## src/rtl/alu_pkg.sv

```systemverilog
// Shared opcode, funct3 and FSM encodings for the sequential ALU.
// Imported by alu_core and alu_seq.
package alu_pkg;

  localparam logic [2:0] OP_ADD  = 3'b000;
  localparam logic [2:0] OP_SLL  = 3'b001;
  localparam logic [2:0] OP_SLT  = 3'b010;
  localparam logic [2:0] OP_SLTU = 3'b011;
  localparam logic [2:0] OP_XOR  = 3'b100;
  localparam logic [2:0] OP_SR   = 3'b101;
  localparam logic [2:0] OP_OR   = 3'b110;
  localparam logic [2:0] OP_AND  = 3'b111;

  localparam logic [2:0] F3_MUL    = 3'b000;
  localparam logic [2:0] F3_MULH   = 3'b001;
  localparam logic [2:0] F3_MULHSU = 3'b010;
  localparam logic [2:0] F3_MULHU  = 3'b011;
  localparam logic [2:0] F3_DIV    = 3'b100;
  localparam logic [2:0] F3_DIVU   = 3'b101;
  localparam logic [2:0] F3_REM    = 3'b110;
  localparam logic [2:0] F3_REMU   = 3'b111;

  typedef enum logic [1:0] {
    S_IDLE = 2'd0,
    S_MUL  = 2'd1,
    S_DIV  = 2'd2
  } state_e;

endpackage

```

## src/rtl/alu_core.sv

```systemverilog
// Combinational base-ISA ALU: result, equality and less-than.
// Registered by alu_seq.
module alu_core
  import alu_pkg::*;
#(
  parameter int XLEN = 32
) (
  input  logic [2:0]      i_opsel,
  input  logic            i_sub,
  input  logic            i_unsigned,
  input  logic            i_arith,
  input  logic [XLEN-1:0] i_op1,
  input  logic [XLEN-1:0] i_op2,
  output logic [XLEN-1:0] o_result,
  output logic            o_eq,
  output logic            o_slt
);

  localparam int SHAMT_W = $clog2(XLEN);

  logic [SHAMT_W-1:0] w_shamt;
  logic [XLEN-1:0]    w_sra;
  logic [XLEN-1:0]    w_srl;
  logic               w_slt;

  assign w_shamt = i_op2[SHAMT_W-1:0];
  assign w_sra   = $signed(i_op1) >>> w_shamt;
  assign w_srl   = i_op1 >> w_shamt;
  assign w_slt   = i_unsigned ? (i_op1 < i_op2)
                              : ($signed(i_op1) < $signed(i_op2));
  assign o_eq    = (i_op1 == i_op2);
  assign o_slt   = w_slt;

  // opcode decode; the eight encodings are mutually exclusive
  always_comb begin
    o_result = '0;
    unique case (1'b1)
      (i_opsel == OP_ADD):
        o_result = i_sub ? (i_op1 - i_op2) : (i_op1 + i_op2);
      (i_opsel == OP_SLL):
        o_result = i_op1 << w_shamt;
      (i_opsel[2:1] == 2'b01):
        o_result = {{(XLEN-1){1'b0}}, w_slt};
      (i_opsel == OP_XOR):
        o_result = i_op1 ^ i_op2;
      (i_opsel == OP_SR):
        o_result = i_arith ? w_sra : w_srl;
      (i_opsel == OP_OR):
        o_result = i_op1 | i_op2;
      (i_opsel == OP_AND):
        o_result = i_op1 & i_op2;
      default:
        o_result = '0;
    endcase
  end

endmodule

```

## src/rtl/alu_seq.sv

```systemverilog
// Handshaked ALU: 1-cycle base ops, iterative RV32M mul/div.
// Mul and div share one XLEN+1-bit adder.
module alu_seq
  import alu_pkg::*;
#(
  parameter int XLEN = 32
) (
  input  logic            i_clk,
  input  logic            i_rst_n,
  input  logic            i_valid,
  output logic            o_ready,
  input  logic            i_mext,
  input  logic [2:0]      i_opsel,
  input  logic            i_sub,
  input  logic            i_unsigned,
  input  logic            i_arith,
  input  logic [XLEN-1:0] i_op1,
  input  logic [XLEN-1:0] i_op2,
  input  logic            i_flush,
  output logic            o_valid,
  input  logic            i_ready,
  output logic [XLEN-1:0] o_result,
  output logic            o_eq,
  output logic            o_slt,
  output logic            o_busy
);

  localparam int SHAMT_W = $clog2(XLEN);
  localparam logic [XLEN-1:0] MINV = {1'b1, {(XLEN-1){1'b0}}};

  state_e              r_state;
  logic [SHAMT_W-1:0]  r_cnt;
  logic [2*XLEN-1:0]   r_acc;
  logic [XLEN-1:0]     r_mcand;
  logic                r_neg;
  logic                r_neg_rem;
  logic                r_hi;
  logic                r_rem;
  logic                r_eq_p;
  logic                r_slt_p;
  logic                r_valid;
  logic [XLEN-1:0]     r_result;
  logic                r_eq;
  logic                r_slt;

  logic [XLEN-1:0]     w_core_res;
  logic                w_core_eq;
  logic                w_core_slt;

  alu_core #(.XLEN(XLEN)) u_core (
    .i_opsel    (i_opsel),
    .i_sub      (i_sub),
    .i_unsigned (i_unsigned),
    .i_arith    (i_arith),
    .i_op1      (i_op1),
    .i_op2      (i_op2),
    .o_result   (w_core_res),
    .o_eq       (w_core_eq),
    .o_slt      (w_core_slt)
  );

  logic w_idle, w_mul, w_last, w_acc;
  logic w_sgn1, w_sgn2, w_neg1, w_neg2;
  logic w_div0, w_ovf, w_spec, w_iter;
  logic [XLEN-1:0] w_mag1, w_mag2, w_spec_res;

  assign w_idle  = (r_state == S_IDLE);
  assign w_mul   = (r_state == S_MUL);
  assign w_last  = (r_cnt == SHAMT_W'(XLEN-1));
  assign o_ready = w_idle && (!r_valid || i_ready) && !i_flush;
  assign w_acc   = i_valid && o_ready;

  assign w_sgn1 = i_mext && (i_opsel == F3_MULH || i_opsel == F3_MULHSU ||
                             i_opsel == F3_DIV  || i_opsel == F3_REM);
  assign w_sgn2 = i_mext && (i_opsel == F3_MULH || i_opsel == F3_DIV ||
                             i_opsel == F3_REM);
  assign w_neg1 = w_sgn1 && i_op1[XLEN-1];
  assign w_neg2 = w_sgn2 && i_op2[XLEN-1];
  assign w_mag1 = w_neg1 ? ('0 - i_op1) : i_op1;
  assign w_mag2 = w_neg2 ? ('0 - i_op2) : i_op2;

  // DIV and REM both have funct3 bit 0 clear
  assign w_div0 = (i_op2 == '0);
  assign w_ovf  = !i_opsel[0] && (i_op1 == MINV) && (i_op2 == '1);
  assign w_spec = i_mext && i_opsel[2] && (w_div0 || w_ovf);
  assign w_iter = i_mext && !w_spec;

  // one-cycle answers for divide-by-zero and signed overflow
  always_comb begin
    w_spec_res = '0;
    if (w_div0)
      w_spec_res = i_opsel[1] ? i_op1 : '1;
    else
      w_spec_res = i_opsel[1] ? '0 : i_op1;
  end

  logic [XLEN-1:0]   w_hi;
  logic [XLEN:0]     w_add_a, w_add_b, w_sum;
  logic              w_cin;
  logic [2*XLEN-1:0] w_acc_nxt, w_prod;
  logic [XLEN-1:0]   w_quo, w_remv, w_fin;

  assign w_hi    = r_acc[2*XLEN-1:XLEN];
  assign w_cin   = !w_mul;
  assign w_add_a = w_mul ? {1'b0, w_hi} : r_acc[2*XLEN-1:XLEN-1];
  assign w_add_b = w_mul ? {1'b0, r_mcand} : ~{1'b0, r_mcand};
  assign w_sum   = w_add_a + w_add_b + {{XLEN{1'b0}}, w_cin};

  // shift-add multiply step or restoring divide step
  always_comb begin
    w_acc_nxt = r_acc;
    if (w_mul)
      w_acc_nxt = r_acc[0] ? {w_sum, r_acc[XLEN-1:1]}
                           : {1'b0, w_hi, r_acc[XLEN-1:1]};
    else if (w_sum[XLEN])
      w_acc_nxt = {r_acc[2*XLEN-2:0], 1'b0};
    else
      w_acc_nxt = {w_sum[XLEN-1:0], r_acc[XLEN-2:0], 1'b1};
  end

  assign w_prod = r_neg ? ('0 - w_acc_nxt) : w_acc_nxt;
  assign w_quo  = w_acc_nxt[XLEN-1:0];
  assign w_remv = w_acc_nxt[2*XLEN-1:XLEN];

  // sign fix-up and half select of the finished iterative op
  always_comb begin
    w_fin = '0;
    if (w_mul)
      w_fin = r_hi ? w_prod[2*XLEN-1:XLEN] : w_prod[XLEN-1:0];
    else if (r_rem)
      w_fin = r_neg_rem ? ('0 - w_remv) : w_remv;
    else
      w_fin = r_neg ? ('0 - w_quo) : w_quo;
  end

  // FSM and iterative datapath state
  always_ff @(posedge i_clk or negedge i_rst_n) begin
    if (!i_rst_n) begin
      r_state   <= S_IDLE;
      r_cnt     <= '0;
      r_acc     <= '0;
      r_mcand   <= '0;
      r_neg     <= 1'b0;
      r_neg_rem <= 1'b0;
      r_hi      <= 1'b0;
      r_rem     <= 1'b0;
      r_eq_p    <= 1'b0;
      r_slt_p   <= 1'b0;
    end else if (i_flush) begin
      r_state <= S_IDLE;
      r_cnt   <= '0;
    end else if (w_idle) begin
      if (w_acc && w_iter) begin
        r_state   <= i_opsel[2] ? S_DIV : S_MUL;
        r_cnt     <= '0;
        r_acc     <= {{XLEN{1'b0}}, i_opsel[2] ? w_mag1 : w_mag2};
        r_mcand   <= i_opsel[2] ? w_mag2 : w_mag1;
        r_neg     <= w_neg1 ^ w_neg2;
        r_neg_rem <= w_neg1;
        r_hi      <= (i_opsel[1:0] != 2'b00);
        r_rem     <= i_opsel[1];
        r_eq_p    <= w_core_eq;
        r_slt_p   <= w_core_slt;
      end
    end else begin
      r_acc <= w_acc_nxt;
      r_cnt <= r_cnt + SHAMT_W'(1);
      if (w_last)
        r_state <= S_IDLE;
    end
  end

  // result register with valid/ready hold
  always_ff @(posedge i_clk or negedge i_rst_n) begin
    if (!i_rst_n) begin
      r_valid  <= 1'b0;
      r_result <= '0;
      r_eq     <= 1'b0;
      r_slt    <= 1'b0;
    end else if (i_flush) begin
      r_valid <= 1'b0;
    end else if (w_idle) begin
      if (w_acc && !w_iter) begin
        r_valid  <= 1'b1;
        r_result <= i_mext ? w_spec_res : w_core_res;
        r_eq     <= w_core_eq;
        r_slt    <= w_core_slt;
      end else if (i_ready) begin
        r_valid <= 1'b0;
      end
    end else if (w_last) begin
      r_valid  <= 1'b1;
      r_result <= w_fin;
      r_eq     <= r_eq_p;
      r_slt    <= r_slt_p;
    end
  end

  assign o_valid  = r_valid;
  assign o_result = r_result;
  assign o_eq     = r_eq;
  assign o_slt    = r_slt;
  assign o_busy   = !w_idle;

endmodule

```

## config.mk

```make
export PLATFORM = asap7
export DESIGN_NAME = alu_seq
export DESIGN_NICKNAME = d
export VERILOG_FILES = /design/src/rtl/alu_pkg.sv /design/src/rtl/alu_core.sv /design/src/rtl/alu_seq.sv
export SDC_FILE = /design/constraint.sdc
export NUM_CORES = 1
export LEC_CHECK = 0
export ABC_AREA = 1
export BUFFER_PORTS_ARGS = -buffer_cell BUFx2_ASAP7_75t_R
export CAP_MARGIN = 20
export CORE_UTILIZATION = 55
export CORNER = WC
export CTS_BUF_LIST = BUFx4_ASAP7_75t_R
export DETAILED_ROUTE_END_ITERATION = 16
export GPL_TIMING_DRIVEN = 1
export HOLD_SLACK_MARGIN = 5.0
export PLACE_DENSITY = 0.77
export RECOVER_POWER = 50
export SYNTH_ARGS = -nofsm -noshare
export SYNTH_HDL_FRONTEND = slang
export SYNTH_SLANG_ARGS = --single-unit
```

## constraint.sdc

```tcl
# times in ps, capacitances in fF
create_clock -name i_clk -period 1040 [get_ports i_clk]
set_input_delay 52 -clock i_clk [delete_from_list [all_inputs] [get_ports i_clk]]
set_output_delay 52 -clock i_clk [all_outputs]
set_load 0.5 [all_outputs]
```

# [After elaboration in Yosys (flattened, before gate mapping)]
# Cells that the tools add are included.
[classes] n_bitwise=6 n_eq_ne=16 n_reduce_logical=39 mux=47 magnitude_cmp=2 shift=3 n_addsub=10
[ops] operator="$mux W32" n=18
[ops] operator="$mux W64" n=6
[ops] operator="$pmux W32 S7" n=1
[ops] operator="$sub A1 B32 Y32 const A" n=4
[ops] operator="$mux W33" n=2
[ops] operator="$eq A32 B32 Y1 const B" n=2
[ops] operator="$lt A32 B32 Y1" n=2
[ops] operator="$sub A1 B64 Y64 const A" n=1
[ops] operator="$add A33 B1 Y33" n=1
[ops] operator="$add A33 B33 Y33" n=1
[ops] operator="$not A32 Y33" n=1
[ops] operator="$add A32 B32 Y32" n=1
[ops] operator="$and A32 B32 Y32" n=1
[ops] operator="$eq A32 B32 Y1" n=1
[ops] operator="$logic_not A32 Y1" n=1
[ops] operator="$or A32 B32 Y32" n=1
[ops] operator="$shl A32 B5 Y32" n=1
[ops] operator="$shr A32 B5 Y32" n=1
[ops] operator="$sshr A32 B5 Y32" n=1
[ops] operator="$sub A32 B32 Y32" n=1
[ops] operator="$xor A32 B32 Y32" n=1
[ops] operator="$mux W5" n=3
[ops] operator="$logic_and A1 B1 Y1" n=14
[ops] operator="$eq A3 B3 Y1 const B" n=4
[ops] operator="other kinds (20)" n=53
[word_totals] register_bits=144 in_bits=76

# [Logic depth before layout (Yosys ltp)]
# Gate-level depths: netlist (run 1).
[logic_depth] ltp_word=12 ltp_mapped=31

# [Modules after synthesis]
# A second synthesis (run 1) with hierarchy kept.
[unflattened] cells_unflattened=4671 area_unflattened_um2=492.148
[modules_own_cells] module="alu_seq" instances=1 seq_area_each_um2=54.588 cells_each=2818 area_each_um2=313.966
[modules_own_cells] module="alu_core" instances=1 seq_area_each_um2=0.000 cells_each=1853 area_each_um2=178.182

# [Worst setup path before layout (run 1)]
# Ideal clock, no wire load.
[synth_path] kind="register to register" from="reg r_state[0]" to="reg r_result[20] (netlist: o_result[20])" setup_slack_ps=-79.8 t_arrival_ps=1083.1 path_buffers=5 stages_incl_launch_ff=31 setup_ps=36.7 cell_sequence="DFFASRHQNx1 -> BUFx6f -> BUFx6f -> BUFx3 -> BUFx3 -> OAI21x1 -> OAI21x1 -> AOI21x1 -> INVx1 -> FAx1 -> INVx1 -> NAND3x1 -> AOI21x1 -> NAND2x1 -> AOI21x1 -> OAI21x1 -> NAND3x1 -> AOI21x1 -> BUFx6f -> NOR2x1 -> OAI21x1 -> NOR2x1 -> NAND2x1 -> NOR2x1 -> NAND2x1 -> OAI21x1 -> OAI21x1 -> OAI21x1 -> OAI21x1 -> NOR2x1 -> AOI21x1"
[synth_between] elab_chain_cells=12 elab_cells_between_ends=28
[synth_lines] item="start, declared" line_no="alu_seq.sv:31" text="state_e r_state;"
[synth_lines] item="start signal, assigned" line_no="alu_seq.sv:154" text="r_state <= i_opsel[2] ? S_DIV : S_MUL;"
[synth_lines] item="$eq A2 B1 Y1" line_no="alu_seq.sv:68" text="assign w_mul = (r_state == S_MUL);"
[synth_lines] item="$mux W33, on equally long branches" line_no="alu_seq.sv:105, alu_seq.sv:106"
[synth_lines] item="$add A33 B33 Y33" line_no="alu_seq.sv:107" text="assign w_sum = w_add_a + w_add_b + {{XLEN{1'b0}}, w_cin};"
[synth_lines] item="$add A33 B1 Y33" line_no="alu_seq.sv:107"
[synth_lines] item="$mux W64, on equally long branches" line_no="alu_seq.sv:115, alu_seq.sv:113"
[synth_lines] item="$mux W64" line_no="alu_seq.sv:112" text="if (w_mul)"
[synth_lines] item="$sub A1 B64 Y64, or another cell as far along" line_no="alu_seq.sv:121" text="assign w_prod = r_neg ? ('0 - w_acc_nxt) : w_acc_nxt;"
[synth_lines] item="$mux W64, or another cell as far along" line_no="alu_seq.sv:121"
[synth_lines] item="$mux W32, on equally long branches" line_no="alu_seq.sv:129, alu_seq.sv:130"
[synth_lines] item="$mux W32" line_no="alu_seq.sv:128" text="if (w_mul)"
[synth_lines] item="$mux W32" line_no="alu_seq.sv:191" text="end else if (w_last) begin"
[synth_lines] item="$mux W32" line_no="alu_seq.sv:182" text="end else if (w_idle) begin"
[synth_lines] item="end signal, assigned" line_no="alu_seq.sv:185" text="r_result <= i_mext ? w_spec_res : w_core_res;"
[synth_lines] item="end signal, assigned" line_no="alu_seq.sv:193" text="r_result <= w_fin;"
[synth_lines] item="end, declared" line_no="alu_seq.sv:42" text="logic [XLEN-1:0] r_result;"
# Parallel ways exist; a longest one is shown, timed or not. The select of a mux whose other input is x is not followed.
# A chain may end at the register's enable or synchronous reset.

# [Worst setup path after layout (run 1)]
[layout_path] from="reg r_state[0]" to="reg r_result[25] (netlist: o_result[25])"
# Same word-level chain as after synthesis.

==> metrics.txt, run 1 <==
# TYPE chip_impl_metric gauge
chip_impl_metric{name="achievable-frequency",unit="GHz"} 0.9369
chip_impl_metric{name="rows",unit=""} 105
chip_impl_metric{name="wire_per_inst",unit="um"} 2.872
chip_impl_metric{name="antenna_cells",unit=""} 0
chip_impl_metric{name="hold_depth",unit=""} 4
chip_impl_metric{name="drc",unit=""} 0
chip_impl_metric{name="htreeDepth",unit=""} 4
chip_impl_metric{name="boundaryPins",unit=""} 113
chip_impl_metric{name="global_route_wire_length_before_repair",unit="um"} 20610
chip_impl_metric{name="setup-violations-final",unit=""} 24
chip_impl_metric{name="detailedRoute.firstIterationViolations",unit=""} 997
chip_impl_metric{name="postLayoutCoreUtil",unit="%"} 60.77
chip_impl_metric{name="final.fill_count",unit=""} 4447
chip_impl_info{name="layout.cells.most_common",value="AO21x1_ASAP7_75t_R"} 1
chip_impl_info{name="cp-end-kind",value="flip-flop"} 1
chip_impl_metric{name="global_routing_usage_summed_across_all_routing_layers",unit="%"} 17.97
chip_impl_info{name="failing_checks",value="max-slew violations, negative setup slack"} 1
chip_impl_info{name="synth_comb_area_leader",value="compound AO/OA/AOI/OAI gates"} 1
chip_impl_info{name="worstSetupPathType",value="flip-flop to flip-flop"} 1
chip_impl_metric{name="worstRegToRegCells",unit=""} 29
chip_impl_metric{name="initial_utilization",unit="%"} 55.61
chip_impl_metric{name="avgSynthCellArea",unit="um2"} 0.1041
chip_impl_metric{name="ys_warn_count",unit=""} 1
chip_impl_metric{name="sequential_share_of_the_synthesized_area",unit="%"} 12.12
chip_impl_metric{name="synth_compound_area_share",unit="%"} 36.95
chip_impl_metric{name="ir_worst_vdd",unit="uV"} 1489
chip_impl_metric{name="yosysUniqueCellTypes",unit=""} 45
chip_impl_metric{name="period_share",unit="%"} 102.6
chip_impl_metric{name="grt_max_degree",unit=""} 70
chip_impl_metric{name="drt_pre_antenna_iters",unit=""} 5
chip_impl_metric{name="worst-endpoint-arrival",unit="ps"} 1160
chip_impl_metric{name="hold_violations",unit=""} 0
chip_impl_metric{name="timing.critical_path.fanout_max",unit=""} 8
chip_impl_info{name="most-common-layout-cells",value="AO21x1_ASAP7_75t_R (528), INVx1_ASAP7_75t_R (517), NOR2x1_ASAP7_75t_R (473), BUFx2_ASAP7_75t_R (416), OAI21x1_ASAP7_75t_R (399)"} 1
chip_impl_metric{name="mappedNetlistArea",unit="um2"} 450.4
chip_impl_metric{name="chipWidth",unit="um"} 30.62
chip_impl_metric{name="post-route-worst-setup-slack",unit="ps"} -27.33
chip_impl_metric{name="power_leakage",unit="uW"} 5.674
chip_impl_metric{name="synth.ff_latch_count",unit=""} 144
chip_impl_info{name="timing.hold.worst.class",value="primary input to flip-flop"} 1
chip_impl_metric{name="final_antenna_net_count",unit=""} 0
chip_impl_metric{name="cts_num_sinks",unit=""} 144
chip_impl_metric{name="detailedPlacementHpwl",unit="um"} 11710
chip_impl_info{name="crit_family",value="simple AND/OR/NAND/NOR gates"} 1
chip_impl_info{name="setup_repair_after_global_routing_missed_its_margin",value="true"} 1
chip_impl_metric{name="final.setup_skew",unit="ps"} 12.02
chip_impl_metric{name="worstSetupPathDepth",unit=""} 29
chip_impl_metric{name="pwr_per_cell_area",unit="mW/mm2"} 2804
chip_impl_info{name="status",value="finished, violations left"} 1
chip_impl_metric{name="gp_routability_congestion",unit=""} 0.7178
chip_impl_metric{name="synth-xor-area-share",unit="%"} 7.828
chip_impl_metric{name="overflow",unit=""} 0
chip_impl_info{name="clock-root-buffer",value="BUFx4_ASAP7_75t_R"} 1
chip_impl_metric{name="drive_above_1_share",unit="%"} 30.79
chip_impl_metric{name="cts_made_buffers",unit=""} 17
chip_impl_metric{name="final_count_of_pins_violating_max_slew",unit=""} 62
chip_impl_metric{name="cp_slowest_stage_delay",unit="ps"} 123
chip_impl_metric{name="finalWirelength",unit="um"} 14420
chip_impl_metric{name="floorplan.core_area",unit="um2"} 809.8
chip_impl_info{name="crit_path_start_kind",value="flip-flop"} 1
chip_impl_metric{name="clockBufferDepth",unit=""} 2
chip_impl_metric{name="layout.nets",unit=""} 4823
chip_impl_metric{name="die-area",unit="um2"} 937.3
chip_impl_metric{name="port_buf_inserts",unit=""} 112
chip_impl_metric{name="synth_cells",unit=""} 4328
chip_impl_metric{name="cap_viol_max_count",unit=""} 0
chip_impl_metric{name="synth_simple_gate_area_share",unit="%"} 31.99
chip_impl_info{name="critical_path.slowest_cell",value="DFFASRHQNx1_ASAP7_75t_R"} 1
chip_impl_metric{name="vias",unit=""} 41260
chip_impl_metric{name="clock_latency",unit="ps"} 127
chip_impl_info{name="tritoncts",value="done"} 1
chip_impl_metric{name="syn_to_final_growth",unit="%"} 9.268
chip_impl_metric{name="die_height",unit="um"} 30.62
chip_impl_metric{name="preCtsSetupSlack",unit="ps"} -32.45
chip_impl_metric{name="critical_path_required",unit="ps"} 1133
chip_impl_metric{name="path_buf_inv",unit=""} 8
chip_impl_metric{name="worst_slew_margin_rel",unit="%"} -37.75
chip_impl_metric{name="synthAdderAreaFrac",unit="%"} 1.169
chip_impl_metric{name="clk_transition_reported_paths",unit="ps"} 48
chip_impl_metric{name="vias_per_cell",unit=""} 8.218
chip_impl_metric{name="tightest_slew",unit="ps"} 440.8
chip_impl_metric{name="fin_crit",unit="ps"} 1067
chip_impl_metric{name="grt_pass1_vias",unit=""} 35400
-- per-layer routing --
layer	global-route usage (%)	wire length (um)
M3	37.91	7176
M2	36.34	3954
M4	7.035	2475
M7	0	0
M6	0	24
M5	6.218	788
-- stage by stage --
step	TNS [ps]	power [uW]	hold slack (ps)	instances	instance area [um2]
4_1_cts	-88.53	1337	12.15	4988	488.3
6_report	-393.7	1380	21.32	5021	492.1
2_1_floorplan	-660.3	997.9	23.75	4471	458.2
3_3_place_gp	-72.22	1226	78.37	4925	480.7
3_5_place_dp	-399.1	1236	80.17	4925	480.7
5_1_grt	-1065	1418	12.22	5021	492.1
-- synth_stat cells (all sizes together) --
cell	count	area, um2
AO21	531	46.47
XNOR2	33	5.322
OR3	73	6.386
OAI22	19	2.770
AND2	345	30.18
AND4	17	1.735
OA22	5	0.7290
OA21	182	18.57
AO32	27	3.149
AO22	26	3.412
OAI21	399	46.54
DFFASRHQN	144	54.59
AND5	8	0.9331
OA211	11	1.283
XOR2	186	29.93
AOI221	6	1.225
AOI22	8	1.166
AOI21	280	32.66
INV	545	24.04
AO221	47	6.853
NOR2	500	44.56
OR4	14	1.429
AND3	104	9.112
NAND2	421	38.17
NOR3	13	2.085
BUF	263	20.69
TIEHI	1	0.04374
NAND3	44	7.057
MAJ	37	4.855
OR2	28	2.449
FA	2	0.4082
AOI211	9	1.575
-- worst register-to-register path: cells and delay by family, from the launching register on --
| family | cells | stage delay [ps] |
|---|---|---|
| xor+xnor | 2 | 123 |
| compound gates | 8 | 220 |
| buf+inv | 8 | 267 |
| simple gates | 11 | 301 |
| flops | 1 | 123 |
-- power breakdown --
| part | switching (uW) | internal [uW] | leakage [uW] | total [uW] |
|---|---|---|---|---|
| clock network | 60.8 | 31.7 | 0.0585 | 92.6 |
| logic | 633 | 472 | 5.30 | 1110 |
| registers | 28.8 | 149 | 0.317 | 178 |
| total | 722 | 652 | 5.67 | 1380 |
-- layout make-up --
type	instances	area [um2]	share of cell area [%]
tap	263	7.669	1.558
clock buffer	17	1.735	0.3526
clock inverter	15	2.916	0.5925
sequential	144	54.59	11.09
timing repair buffer	517	41.49	8.432
tie	144	6.299	1.280
inverter	545	24.45	4.968
multi-input combinational	3376	353.0	71.72
-- registers in the layout, indices dropped and copies added, names as in the netlist --
| signal | count |
|---|---|
| r_hi | 1 |
| r_slt_p | 1 |
| r_state | 2 |
| o_slt | 1 |
| o_eq | 1 |
| r_rem | 1 |
| r_acc | 64 |
| r_neg | 1 |
| o_valid | 1 |
| r_cnt | 5 |
| r_mcand | 32 |
| o_result | 32 |
| r_neg_rem | 1 |
| r_eq_p | 1 |
-- cell families after synthesis --
| kind of cell | after synthesis |
|---|---|
| buffers and inverters | 808 |
| DFF | 144 |
| other | 1 |
| adders and majority gates | 39 |
| AOI/OAI and AO/OA | 1550 |
| and+or+nand+nor | 1567 |
| xor gates and xnor gates | 219 |
-- path summary, 6_finish.rpt --
path                              from      endpoint  slack (ps)
min in group asynchronous      i_rst_n     r_acc[36]          78
setup / recovery            r_state[0]  o_result[25]         -27
max in group asynchronous      i_rst_n     r_acc[44]         810
hold / removal               i_op2[31]   r_mcand[31]          21
setup reg to reg            r_state[0]  o_result[25]         -27
hold reg to reg            o_result[5]   o_result[5]          83
-- repair_timing --
item                                    CTS  global route
endpoints found under the setup margin   28            30
hold buffers                              7             0
setup buffers                            23            30
pin swaps                                11            61
hold endpoints to repair                 66             0
cloned                                    1             3
Power figures use the tool's default switching activity.
==> run 2, diff against run 1 <==
--- a/config.mk
+++ b/config.mk
@@ -8,6 +8,7 @@
 export ABC_AREA = 1
 export BUFFER_PORTS_ARGS = -buffer_cell BUFx2_ASAP7_75t_R
 export CAP_MARGIN = 20
+export CORE_ASPECT_RATIO = 0.6
 export CORE_UTILIZATION = 55
 export CORNER = WC
 export CTS_BUF_LIST = BUFx4_ASAP7_75t_R
==> metrics.txt, run 2 (same netlist as run 1, synthesis figures left out) <==
# TYPE chip_impl_metric gauge
chip_impl_metric{name="clock_latency",unit="ps"} 135
chip_impl_info{name="tritoncts",value="done"} 1
chip_impl_metric{name="achievable-frequency",unit="GHz"} 0.9149
chip_impl_metric{name="instances_no_fill",unit=""} 5151
chip_impl_metric{name="cts_num_sinks",unit=""} 144
chip_impl_metric{name="fin_crit",unit="ps"} 1093
chip_impl_info{name="cp-end-kind",value="flip-flop"} 1
chip_impl_info{name="setup_repair_after_global_routing_missed_its_margin",value="true"} 1
chip_impl_metric{name="detail_route.wirelength.m2",unit="um"} 4932
chip_impl_metric{name="setup-violations-final",unit=""} 31
chip_impl_metric{name="initial_utilization",unit="%"} 55.84
chip_impl_info{name="worstSetupPathType",value="flip-flop to flip-flop"} 1
chip_impl_metric{name="dpl-instance-area",unit="um2"} 492.7
chip_impl_metric{name="cts_made_buffers",unit=""} 17
chip_impl_metric{name="grt_pass1_vias",unit=""} 36260
chip_impl_metric{name="largest_register_ffs",unit=""} 64
chip_impl_metric{name="clkPwrFrac",unit="%"} 6.4
chip_impl_metric{name="drive_above_1_share",unit="%"} 34.05
chip_impl_metric{name="timing.critical_path.fanout_max",unit=""} 6
chip_impl_metric{name="htreeDepth",unit=""} 4
chip_impl_metric{name="floorplan.core_area",unit="um2"} 806.6
chip_impl_metric{name="preCtsSetupSlack",unit="ps"} -37.85
chip_impl_metric{name="detailedPlacementHpwl",unit="um"} 12860
chip_impl_metric{name="detailedRoute.firstIterationViolations",unit=""} 1101
chip_impl_info{name="most-common-layout-cells",value="BUFx2_ASAP7_75t_R (538), AO21x1_ASAP7_75t_R (528), INVx1_ASAP7_75t_R (512), NOR2x1_ASAP7_75t_R (463), OAI21x1_ASAP7_75t_R (399)"} 1
chip_impl_metric{name="critical_path_required",unit="ps"} 1142
chip_impl_metric{name="rows",unit=""} 81
chip_impl_metric{name="hold_violations",unit=""} 0
chip_impl_metric{name="finalWirelength",unit="um"} 15720
chip_impl_metric{name="seqPwrFrac",unit="%"} 12.3
chip_impl_metric{name="chipWidth",unit="um"} 38.94
chip_impl_info{name="timing.hold.worst.class",value="primary input to flip-flop"} 1
chip_impl_metric{name="combinationalPowerShare",unit="%"} 81.3
chip_impl_metric{name="global_routing_usage_summed_across_all_routing_layers",unit="%"} 19.21
chip_impl_metric{name="die-area",unit="um2"} 941.0
chip_impl_metric{name="port_buf_inserts",unit=""} 112
chip_impl_metric{name="period_share",unit="%"} 105.1
chip_impl_info{name="clock-root-buffer",value="BUFx4_ASAP7_75t_R"} 1
chip_impl_metric{name="finalInstanceArea",unit="um2"} 510.1
chip_impl_metric{name="clk_transition_reported_paths",unit="ps"} 45
chip_impl_metric{name="overflow",unit=""} 0
chip_impl_metric{name="global_route_wire_length_before_repair",unit="um"} 22140
chip_impl_metric{name="layout.nets",unit=""} 5013
chip_impl_metric{name="antenna_cells",unit=""} 0
chip_impl_metric{name="syn_to_final_growth",unit="%"} 13.26
chip_impl_metric{name="postLayoutCoreUtil",unit="%"} 63.24
chip_impl_metric{name="final.setup_skew",unit="ps"} 12.85
chip_impl_info{name="layout.cells.most_common",value="BUFx2_ASAP7_75t_R"} 1
chip_impl_metric{name="power.total",unit="uW"} 1487
chip_impl_metric{name="clockBufferDepth",unit=""} 2
chip_impl_metric{name="ir_worst_vdd",unit="uV"} 1986
chip_impl_metric{name="tightest_slew",unit="ps"} 600.0
chip_impl_info{name="failing_checks",value="max-slew violations, negative setup slack"} 1
chip_impl_info{name="crit_path_start_kind",value="flip-flop"} 1
chip_impl_metric{name="worst_slew_margin_rel",unit="%"} -87.51
chip_impl_metric{name="switching_share",unit="%"} 51.83
chip_impl_metric{name="die_height",unit="um"} 24.17
chip_impl_metric{name="final_count_of_pins_violating_max_slew",unit=""} 146
chip_impl_metric{name="drt_pre_antenna_iters",unit=""} 4
chip_impl_metric{name="final_antenna_net_count",unit=""} 0
chip_impl_metric{name="wl_m3",unit="um"} 5608
chip_impl_metric{name="post-route-worst-setup-slack",unit="ps"} -53.02
chip_impl_metric{name="detailroute.wirelength.m4",unit="um"} 4660
chip_impl_info{name="dr.max_layer_used",value="M6"} 1
chip_impl_metric{name="drc",unit=""} 0
chip_impl_info{name="largest-register",value="r_acc"} 1
chip_impl_metric{name="gp_routability_congestion",unit=""} 0.7256
chip_impl_metric{name="cap_viol_max_count",unit=""} 0
chip_impl_metric{name="dpl.cell_count",unit=""} 5027
chip_impl_info{name="critical_path.slowest_cell",value="DFFASRHQNx1_ASAP7_75t_R"} 1
chip_impl_info{name="status",value="finished, violations left"} 1
chip_impl_metric{name="p_switching",unit="uW"} 770.4
chip_impl_metric{name="boundaryPins",unit=""} 113
chip_impl_metric{name="vias_per_cell",unit=""} 8.589
chip_impl_info{name="critPathMostFrequentCell",value="OAI21x1_ASAP7_75t_R"} 1
chip_impl_metric{name="wire_per_inst",unit="um"} 3.051
chip_impl_metric{name="vias",unit=""} 44240
chip_impl_metric{name="pwr_per_cell_area",unit="mW/mm2"} 2914
chip_impl_metric{name="internal-power",unit="uW"} 710.0
chip_impl_metric{name="power_leakage",unit="uW"} 6.137
chip_impl_metric{name="worst-endpoint-arrival",unit="ps"} 1195
chip_impl_metric{name="cp_slowest_stage_delay",unit="ps"} 103
chip_impl_metric{name="grt_max_degree",unit=""} 75
[run 2: cell count changes in the layout (fill, tap and decap cells not counted), moves of 3 or more]
| cell | change |
|---|---|
| BUFx2_ASAP7_75t_R | +122 |
| BUFx6f_ASAP7_75t_R | +33 |
| BUFx3_ASAP7_75t_R | +26 |
| NAND2x1_ASAP7_75t_R | -12 |
| NAND2x2_ASAP7_75t_R | +11 |
| NOR2x2_ASAP7_75t_R | +11 |
| NOR2x1_ASAP7_75t_R | -10 |
| AND2x2_ASAP7_75t_R | -6 |
| AND2x4_ASAP7_75t_R | +6 |
| BUFx12f_ASAP7_75t_R | +6 |
| INVx1_ASAP7_75t_R | -5 |
| INVx2_ASAP7_75t_R | +3 |
[run 2: layout make-up]
cell class	instances	area [um2]
Fill cell	4110	296.5
Clock inverter	15	2.756
Multi-Input combinational cell	3376	354.8
Inverter	545	24.55
Timing Repair Buffer	707	59.38
Tie cell	144	6.299
Sequential cell	144	54.59
Clock buffer	17	1.735
Tap cell	203	5.919
[run 2: through the flow]
step                      TNS (ps)  hold WS, ps
after detailed placement    -643.1        84.69
after floorplan             -660.3        23.75
after CTS                   -256.6        6.902
after global routing         -1521        6.070
final                        -1027        12.88
after global placement      -373.1        83.70
[run 2: repair_timing]
item / in CTS / in global routing
cloned: 5 / 2
pin swaps: 52 / 91
setup buffers: 31 / 44
setup endpoints to repair: 30 / 32
endpoints found under the hold margin: 85 / 13
hold buffers: 10 / 1
[run 2: final timing paths]
path	slack, ps	cells past startpoint	end	start
hold reg to reg	86	1	o_result[5]	o_result[5]
min in group asynchronous	138	5	r_slt_p	i_rst_n
hold / removal	13	4	r_mcand[17]	i_op1[17]
setup reg to reg	-53	29	o_result[28]	r_state[0]
setup / recovery	-53	29	o_result[28]	r_state[0]
max in group asynchronous	737	5	r_acc[40]	i_rst_n
[run 2: routing by layer]
metal | global-route usage, % | vias up
M4 | 17.83 | 503
M6 | 2.712 | 0
M3 | 27.76 | 5696
M2 | 47.57 | 22530
M7 | 0 | -
M5 | 1.414 | 132
M1 | - | 15380
[run 2: worst max-delay path: cells and delay by family (launching register included)]
| family | cells | cell delay [ps] |
|---|---|---|
| buffers and inverters | 7 | 241 |
| AO/OA/AOI/OAI | 8 | 232 |
| XOR/XNOR | 2 | 121 |
| AND/OR/NAND/NOR | 12 | 348 |
| flip-flops | 1 | 103 |
[run 2: power by group through the flow]
| stage | combinational, uW | sequential (uW) | clock [uW] |
|---|---|---|---|
| floorplan | 824 | 174 | 0 |
| global placement | 1090 | 184 | 0 |
| detailed placement | 1100 | 184 | 0 |
| CTS | 1130 | 181 | 93.1 |
| global route | 1240 | 183 | 97.8 |
| finish | 1210 | 182 | 95.3 |
==> run 3, diff against run 2 <==
--- a/config.mk
+++ b/config.mk
@@ -9,14 +9,14 @@
 export BUFFER_PORTS_ARGS = -buffer_cell BUFx2_ASAP7_75t_R
 export CAP_MARGIN = 20
 export CORE_ASPECT_RATIO = 0.6
-export CORE_UTILIZATION = 55
+export CORE_UTILIZATION = 43
 export CORNER = WC
 export CTS_BUF_LIST = BUFx4_ASAP7_75t_R
 export DETAILED_ROUTE_END_ITERATION = 16
 export GPL_TIMING_DRIVEN = 1
 export HOLD_SLACK_MARGIN = 5.0
-export PLACE_DENSITY = 0.77
 export RECOVER_POWER = 50
+export REMOVE_ABC_BUFFERS = 1
 export SYNTH_ARGS = -nofsm -noshare
 export SYNTH_HDL_FRONTEND = slang
 export SYNTH_SLANG_ARGS = --single-unit
==> metrics.txt, run 3 (same netlist as run 1, synthesis figures left out) <==
# TYPE chip_impl_metric gauge
chip_impl_info{name="status",value="finished, violations left"} 1
chip_impl_info{name="failing_checks",value="max-slew violations, negative setup slack"} 1
chip_impl_metric{name="post-route-worst-setup-slack",unit="ps"} -49.46
chip_impl_metric{name="final_count_of_pins_violating_max_slew",unit=""} 147
chip_impl_metric{name="combinationalPowerShare",unit="%"} 82.3
chip_impl_metric{name="layout.nets",unit=""} 5057
chip_impl_metric{name="syn_to_final_growth",unit="%"} 13.90
chip_impl_metric{name="internal-power",unit="uW"} 711.6
chip_impl_metric{name="worst_slew_margin_rel",unit="%"} -41.22
chip_impl_metric{name="worstSetupPathDepth",unit=""} 28
chip_impl_info{name="worstSetupPathType",value="flip-flop to flip-flop"} 1
chip_impl_metric{name="die-area",unit="mm2"} 0.001185
chip_impl_metric{name="cts_num_sinks",unit=""} 144
chip_impl_metric{name="clock_latency",unit="ps"} 126
chip_impl_metric{name="dpl.cell_count",unit=""} 5106
chip_impl_metric{name="drc",unit=""} 0
chip_impl_metric{name="grt_max_degree",unit=""} 66
chip_impl_metric{name="worstRegToRegCells",unit=""} 28
chip_impl_metric{name="cp_slowest_stage_delay",unit="ps"} 105
chip_impl_metric{name="floorplan.core_area",unit="mm2"} 0.001037
chip_impl_metric{name="clockBufferDepth",unit=""} 2
chip_impl_metric{name="finalWirelength",unit="um"} 16190
chip_impl_metric{name="instances_no_fill",unit=""} 5223
chip_impl_metric{name="global_routing_usage_summed_across_all_routing_layers",unit="%"} 15.82
chip_impl_metric{name="drt_pre_antenna_iters",unit=""} 6
chip_impl_metric{name="switching_share",unit="%"} 51.47
chip_impl_metric{name="setup-violations-final",unit=""} 30
chip_impl_metric{name="cap_viol_max_count",unit=""} 0
chip_impl_info{name="most-common-layout-cells",value="BUFx2_ASAP7_75t_R (592), AO21x1_ASAP7_75t_R (527), INVx1_ASAP7_75t_R (510), NOR2x1_ASAP7_75t_R (455), OAI21x1_ASAP7_75t_R (399)"} 1
chip_impl_metric{name="global_route_wire_length_before_repair",unit="um"} 22500
chip_impl_metric{name="worst-endpoint-arrival",unit="ps"} 1182
chip_impl_metric{name="grt.m4_usage",unit="%"} 12.25
chip_impl_metric{name="gp_routability_congestion",unit=""} 0.7094
chip_impl_info{name="critPathMostFrequentCell",value="NOR2x2_ASAP7_75t_R"} 1
chip_impl_metric{name="clk_transition_reported_paths",unit="ps"} 41
chip_impl_metric{name="htreeDepth",unit=""} 4
chip_impl_info{name="layout.cells.most_common",value="BUFx2_ASAP7_75t_R"} 1
chip_impl_metric{name="final.fill_count",unit=""} 5882
chip_impl_metric{name="final.setup_skew",unit="ps"} 10.74
chip_impl_info{name="clock-root-buffer",value="BUFx4_ASAP7_75t_R"} 1
chip_impl_metric{name="hold_depth",unit=""} 4
chip_impl_metric{name="clkPwrFrac",unit="%"} 5.6
chip_impl_metric{name="antenna_cells",unit=""} 0
chip_impl_metric{name="path_buf_inv",unit=""} 7
chip_impl_metric{name="achievable-frequency",unit="GHz"} 0.9179
chip_impl_metric{name="cts_made_buffers",unit=""} 17
chip_impl_metric{name="fin_crit",unit="ps"} 1089
chip_impl_info{name="cp-startpoint",value="r_state[1]"} 1
chip_impl_metric{name="overflow",unit=""} 0
chip_impl_info{name="regToRegStartpoint",value="r_state[1]"} 1
chip_impl_metric{name="detailedRoute.firstIterationViolations",unit=""} 1004
chip_impl_info{name="hp-start",value="i_flush"} 1
chip_impl_info{name="critical_path.slowest_cell",value="DFFASRHQNx1_ASAP7_75t_R"} 1
chip_impl_metric{name="port_buf_inserts",unit=""} 112
chip_impl_metric{name="drive_above_1_share",unit="%"} 34.84
chip_impl_metric{name="detailedPlacementHpwl",unit="um"} 13600
chip_impl_info{name="setup_repair_after_global_routing_missed_its_margin",value="true"} 1
chip_impl_metric{name="seqPwrFrac",unit="%"} 12.1
chip_impl_metric{name="rows",unit=""} 92
chip_impl_info{name="cp-end-kind",value="flip-flop"} 1
chip_impl_metric{name="global_route.usage.m2",unit="%"} 43.44
chip_impl_metric{name="period_share",unit="%"} 104.8
chip_impl_info{name="timing.hold.worst.class",value="primary input to flip-flop"} 1
chip_impl_metric{name="preCtsSetupSlack",unit="ps"} -56.40
chip_impl_info{name="largest-register",value="r_acc"} 1
chip_impl_metric{name="pwr_per_cell_area",unit="mW/mm2"} 2883
chip_impl_metric{name="vias",unit=""} 43580
chip_impl_metric{name="die_height",unit="um"} 27.07
chip_impl_info{name="crit_family",value="simple AND/OR/NAND/NOR gates"} 1
chip_impl_metric{name="boundaryPins",unit=""} 113
chip_impl_metric{name="chipWidth",unit="um"} 43.78
chip_impl_metric{name="timing.critical_path.fanout_max",unit=""} 9
chip_impl_metric{name="p_switching",unit="uW"} 761.2
chip_impl_info{name="tritoncts",value="done"} 1
chip_impl_metric{name="final_antenna_net_count",unit=""} 0
chip_impl_metric{name="largest_register_ffs",unit=""} 64
chip_impl_metric{name="initial_utilization",unit="%"} 43.44
chip_impl_info{name="grt_busiest_layer",value="M2"} 1
chip_impl_metric{name="hold_violations",unit=""} 0
chip_impl_metric{name="grt.m3_usage",unit="%"} 22.14
chip_impl_metric{name="critical_path_required",unit="ps"} 1133
chip_impl_info{name="crit_path_start_kind",value="flip-flop"} 1
chip_impl_metric{name="vias_per_cell",unit=""} 8.343
chip_impl_metric{name="tightest_slew",unit="ps"} 451.9
chip_impl_metric{name="grt_pass1_vias",unit=""} 34940
chip_impl_metric{name="ir_worst_vdd",unit="uV"} 2095
chip_impl_metric{name="wire_per_inst",unit="um"} 3.100
chip_impl_metric{name="power_leakage",unit="uW"} 6.187
-- run 3: worst reg2reg max path: cells and delay by family (launching register included) --
family | cells | stage delay [ps]
AO/OA/AOI/OAI | 5 | 157
XOR/XNOR | 2 | 139
flip-flops | 1 | 105
AND/OR/NAND/NOR | 14 | 397
buffers and inverters | 7 | 259
-- run 3: per-stage QoR --
stage	utilization (%)	total power [uW]	hold slack, ps	cell area [um2]	setup TNS [ps]
detailed placement	47.86	1292	71.35	496.2	-1121
global route	49.47	1524	6.231	513.0	-1827
global placement	47.86	1288	71.22	496.2	-766.7
finish	49.47	1479	16.66	513.0	-956.9
CTS	48.81	1403	7.408	506.1	-572.4
floorplan	-	977.0	23.75	435.9	-112977
-- run 3: final timing paths --
path	slack (ps)	end
worst max-delay path	-49	o_result[31]
worst min-delay path	17	r_cnt[1]
worst max register to register	-49	o_result[31]
worst min register to register	82	o_result[0]
max in group asynchronous	807	r_rem
min in group asynchronous	76	r_state[0]
-- run 3: power groups by stage --
| stage | clock [uW] | sequential, uW | combinational, uW |
|---|---|---|---|
| 2_1_floorplan | 0 | 185 | 792 |
| 3_3_place_gp | 0 | 182 | 1110 |
| 3_5_place_dp | 0 | 182 | 1110 |
| 4_1_cts | 81.9 | 179 | 1140 |
| 5_1_grt | 86.7 | 181 | 1260 |
| 6_report | 82.1 | 179 | 1220 |
-- run 3: layout make-up --
type / count / area (um2) / area share (%)
Clock buffer: 17 / 1.735 / 0.3382
Clock inverter: 15 / 1.196 / 0.2331
Inverter: 545 / 24.65 / 4.806
Multi-Input combinational cell: 3375 / 355.2 / 69.25
Sequential cell: 144 / 54.59 / 10.64
Tap cell: 231 / 6.736 / 1.313
Tie cell: 144 / 6.299 / 1.228
Timing Repair Buffer: 752 / 62.52 / 12.19
-- run 3: repair_timing --
action,CTS,global route
hold buffers,12,1
setup buffers,37,33
pin swaps,63,132
endpoints found under the hold margin,60,1
cloned,2,1
endpoints found under the setup margin,31,32
-- run 3: layer usage --
metal,part of all wire [%],wire length [um]
M7,0,0
M4,24,3899
M2,39,6356
M3,35,5673
M5,0.85,137
M6,0.77,124
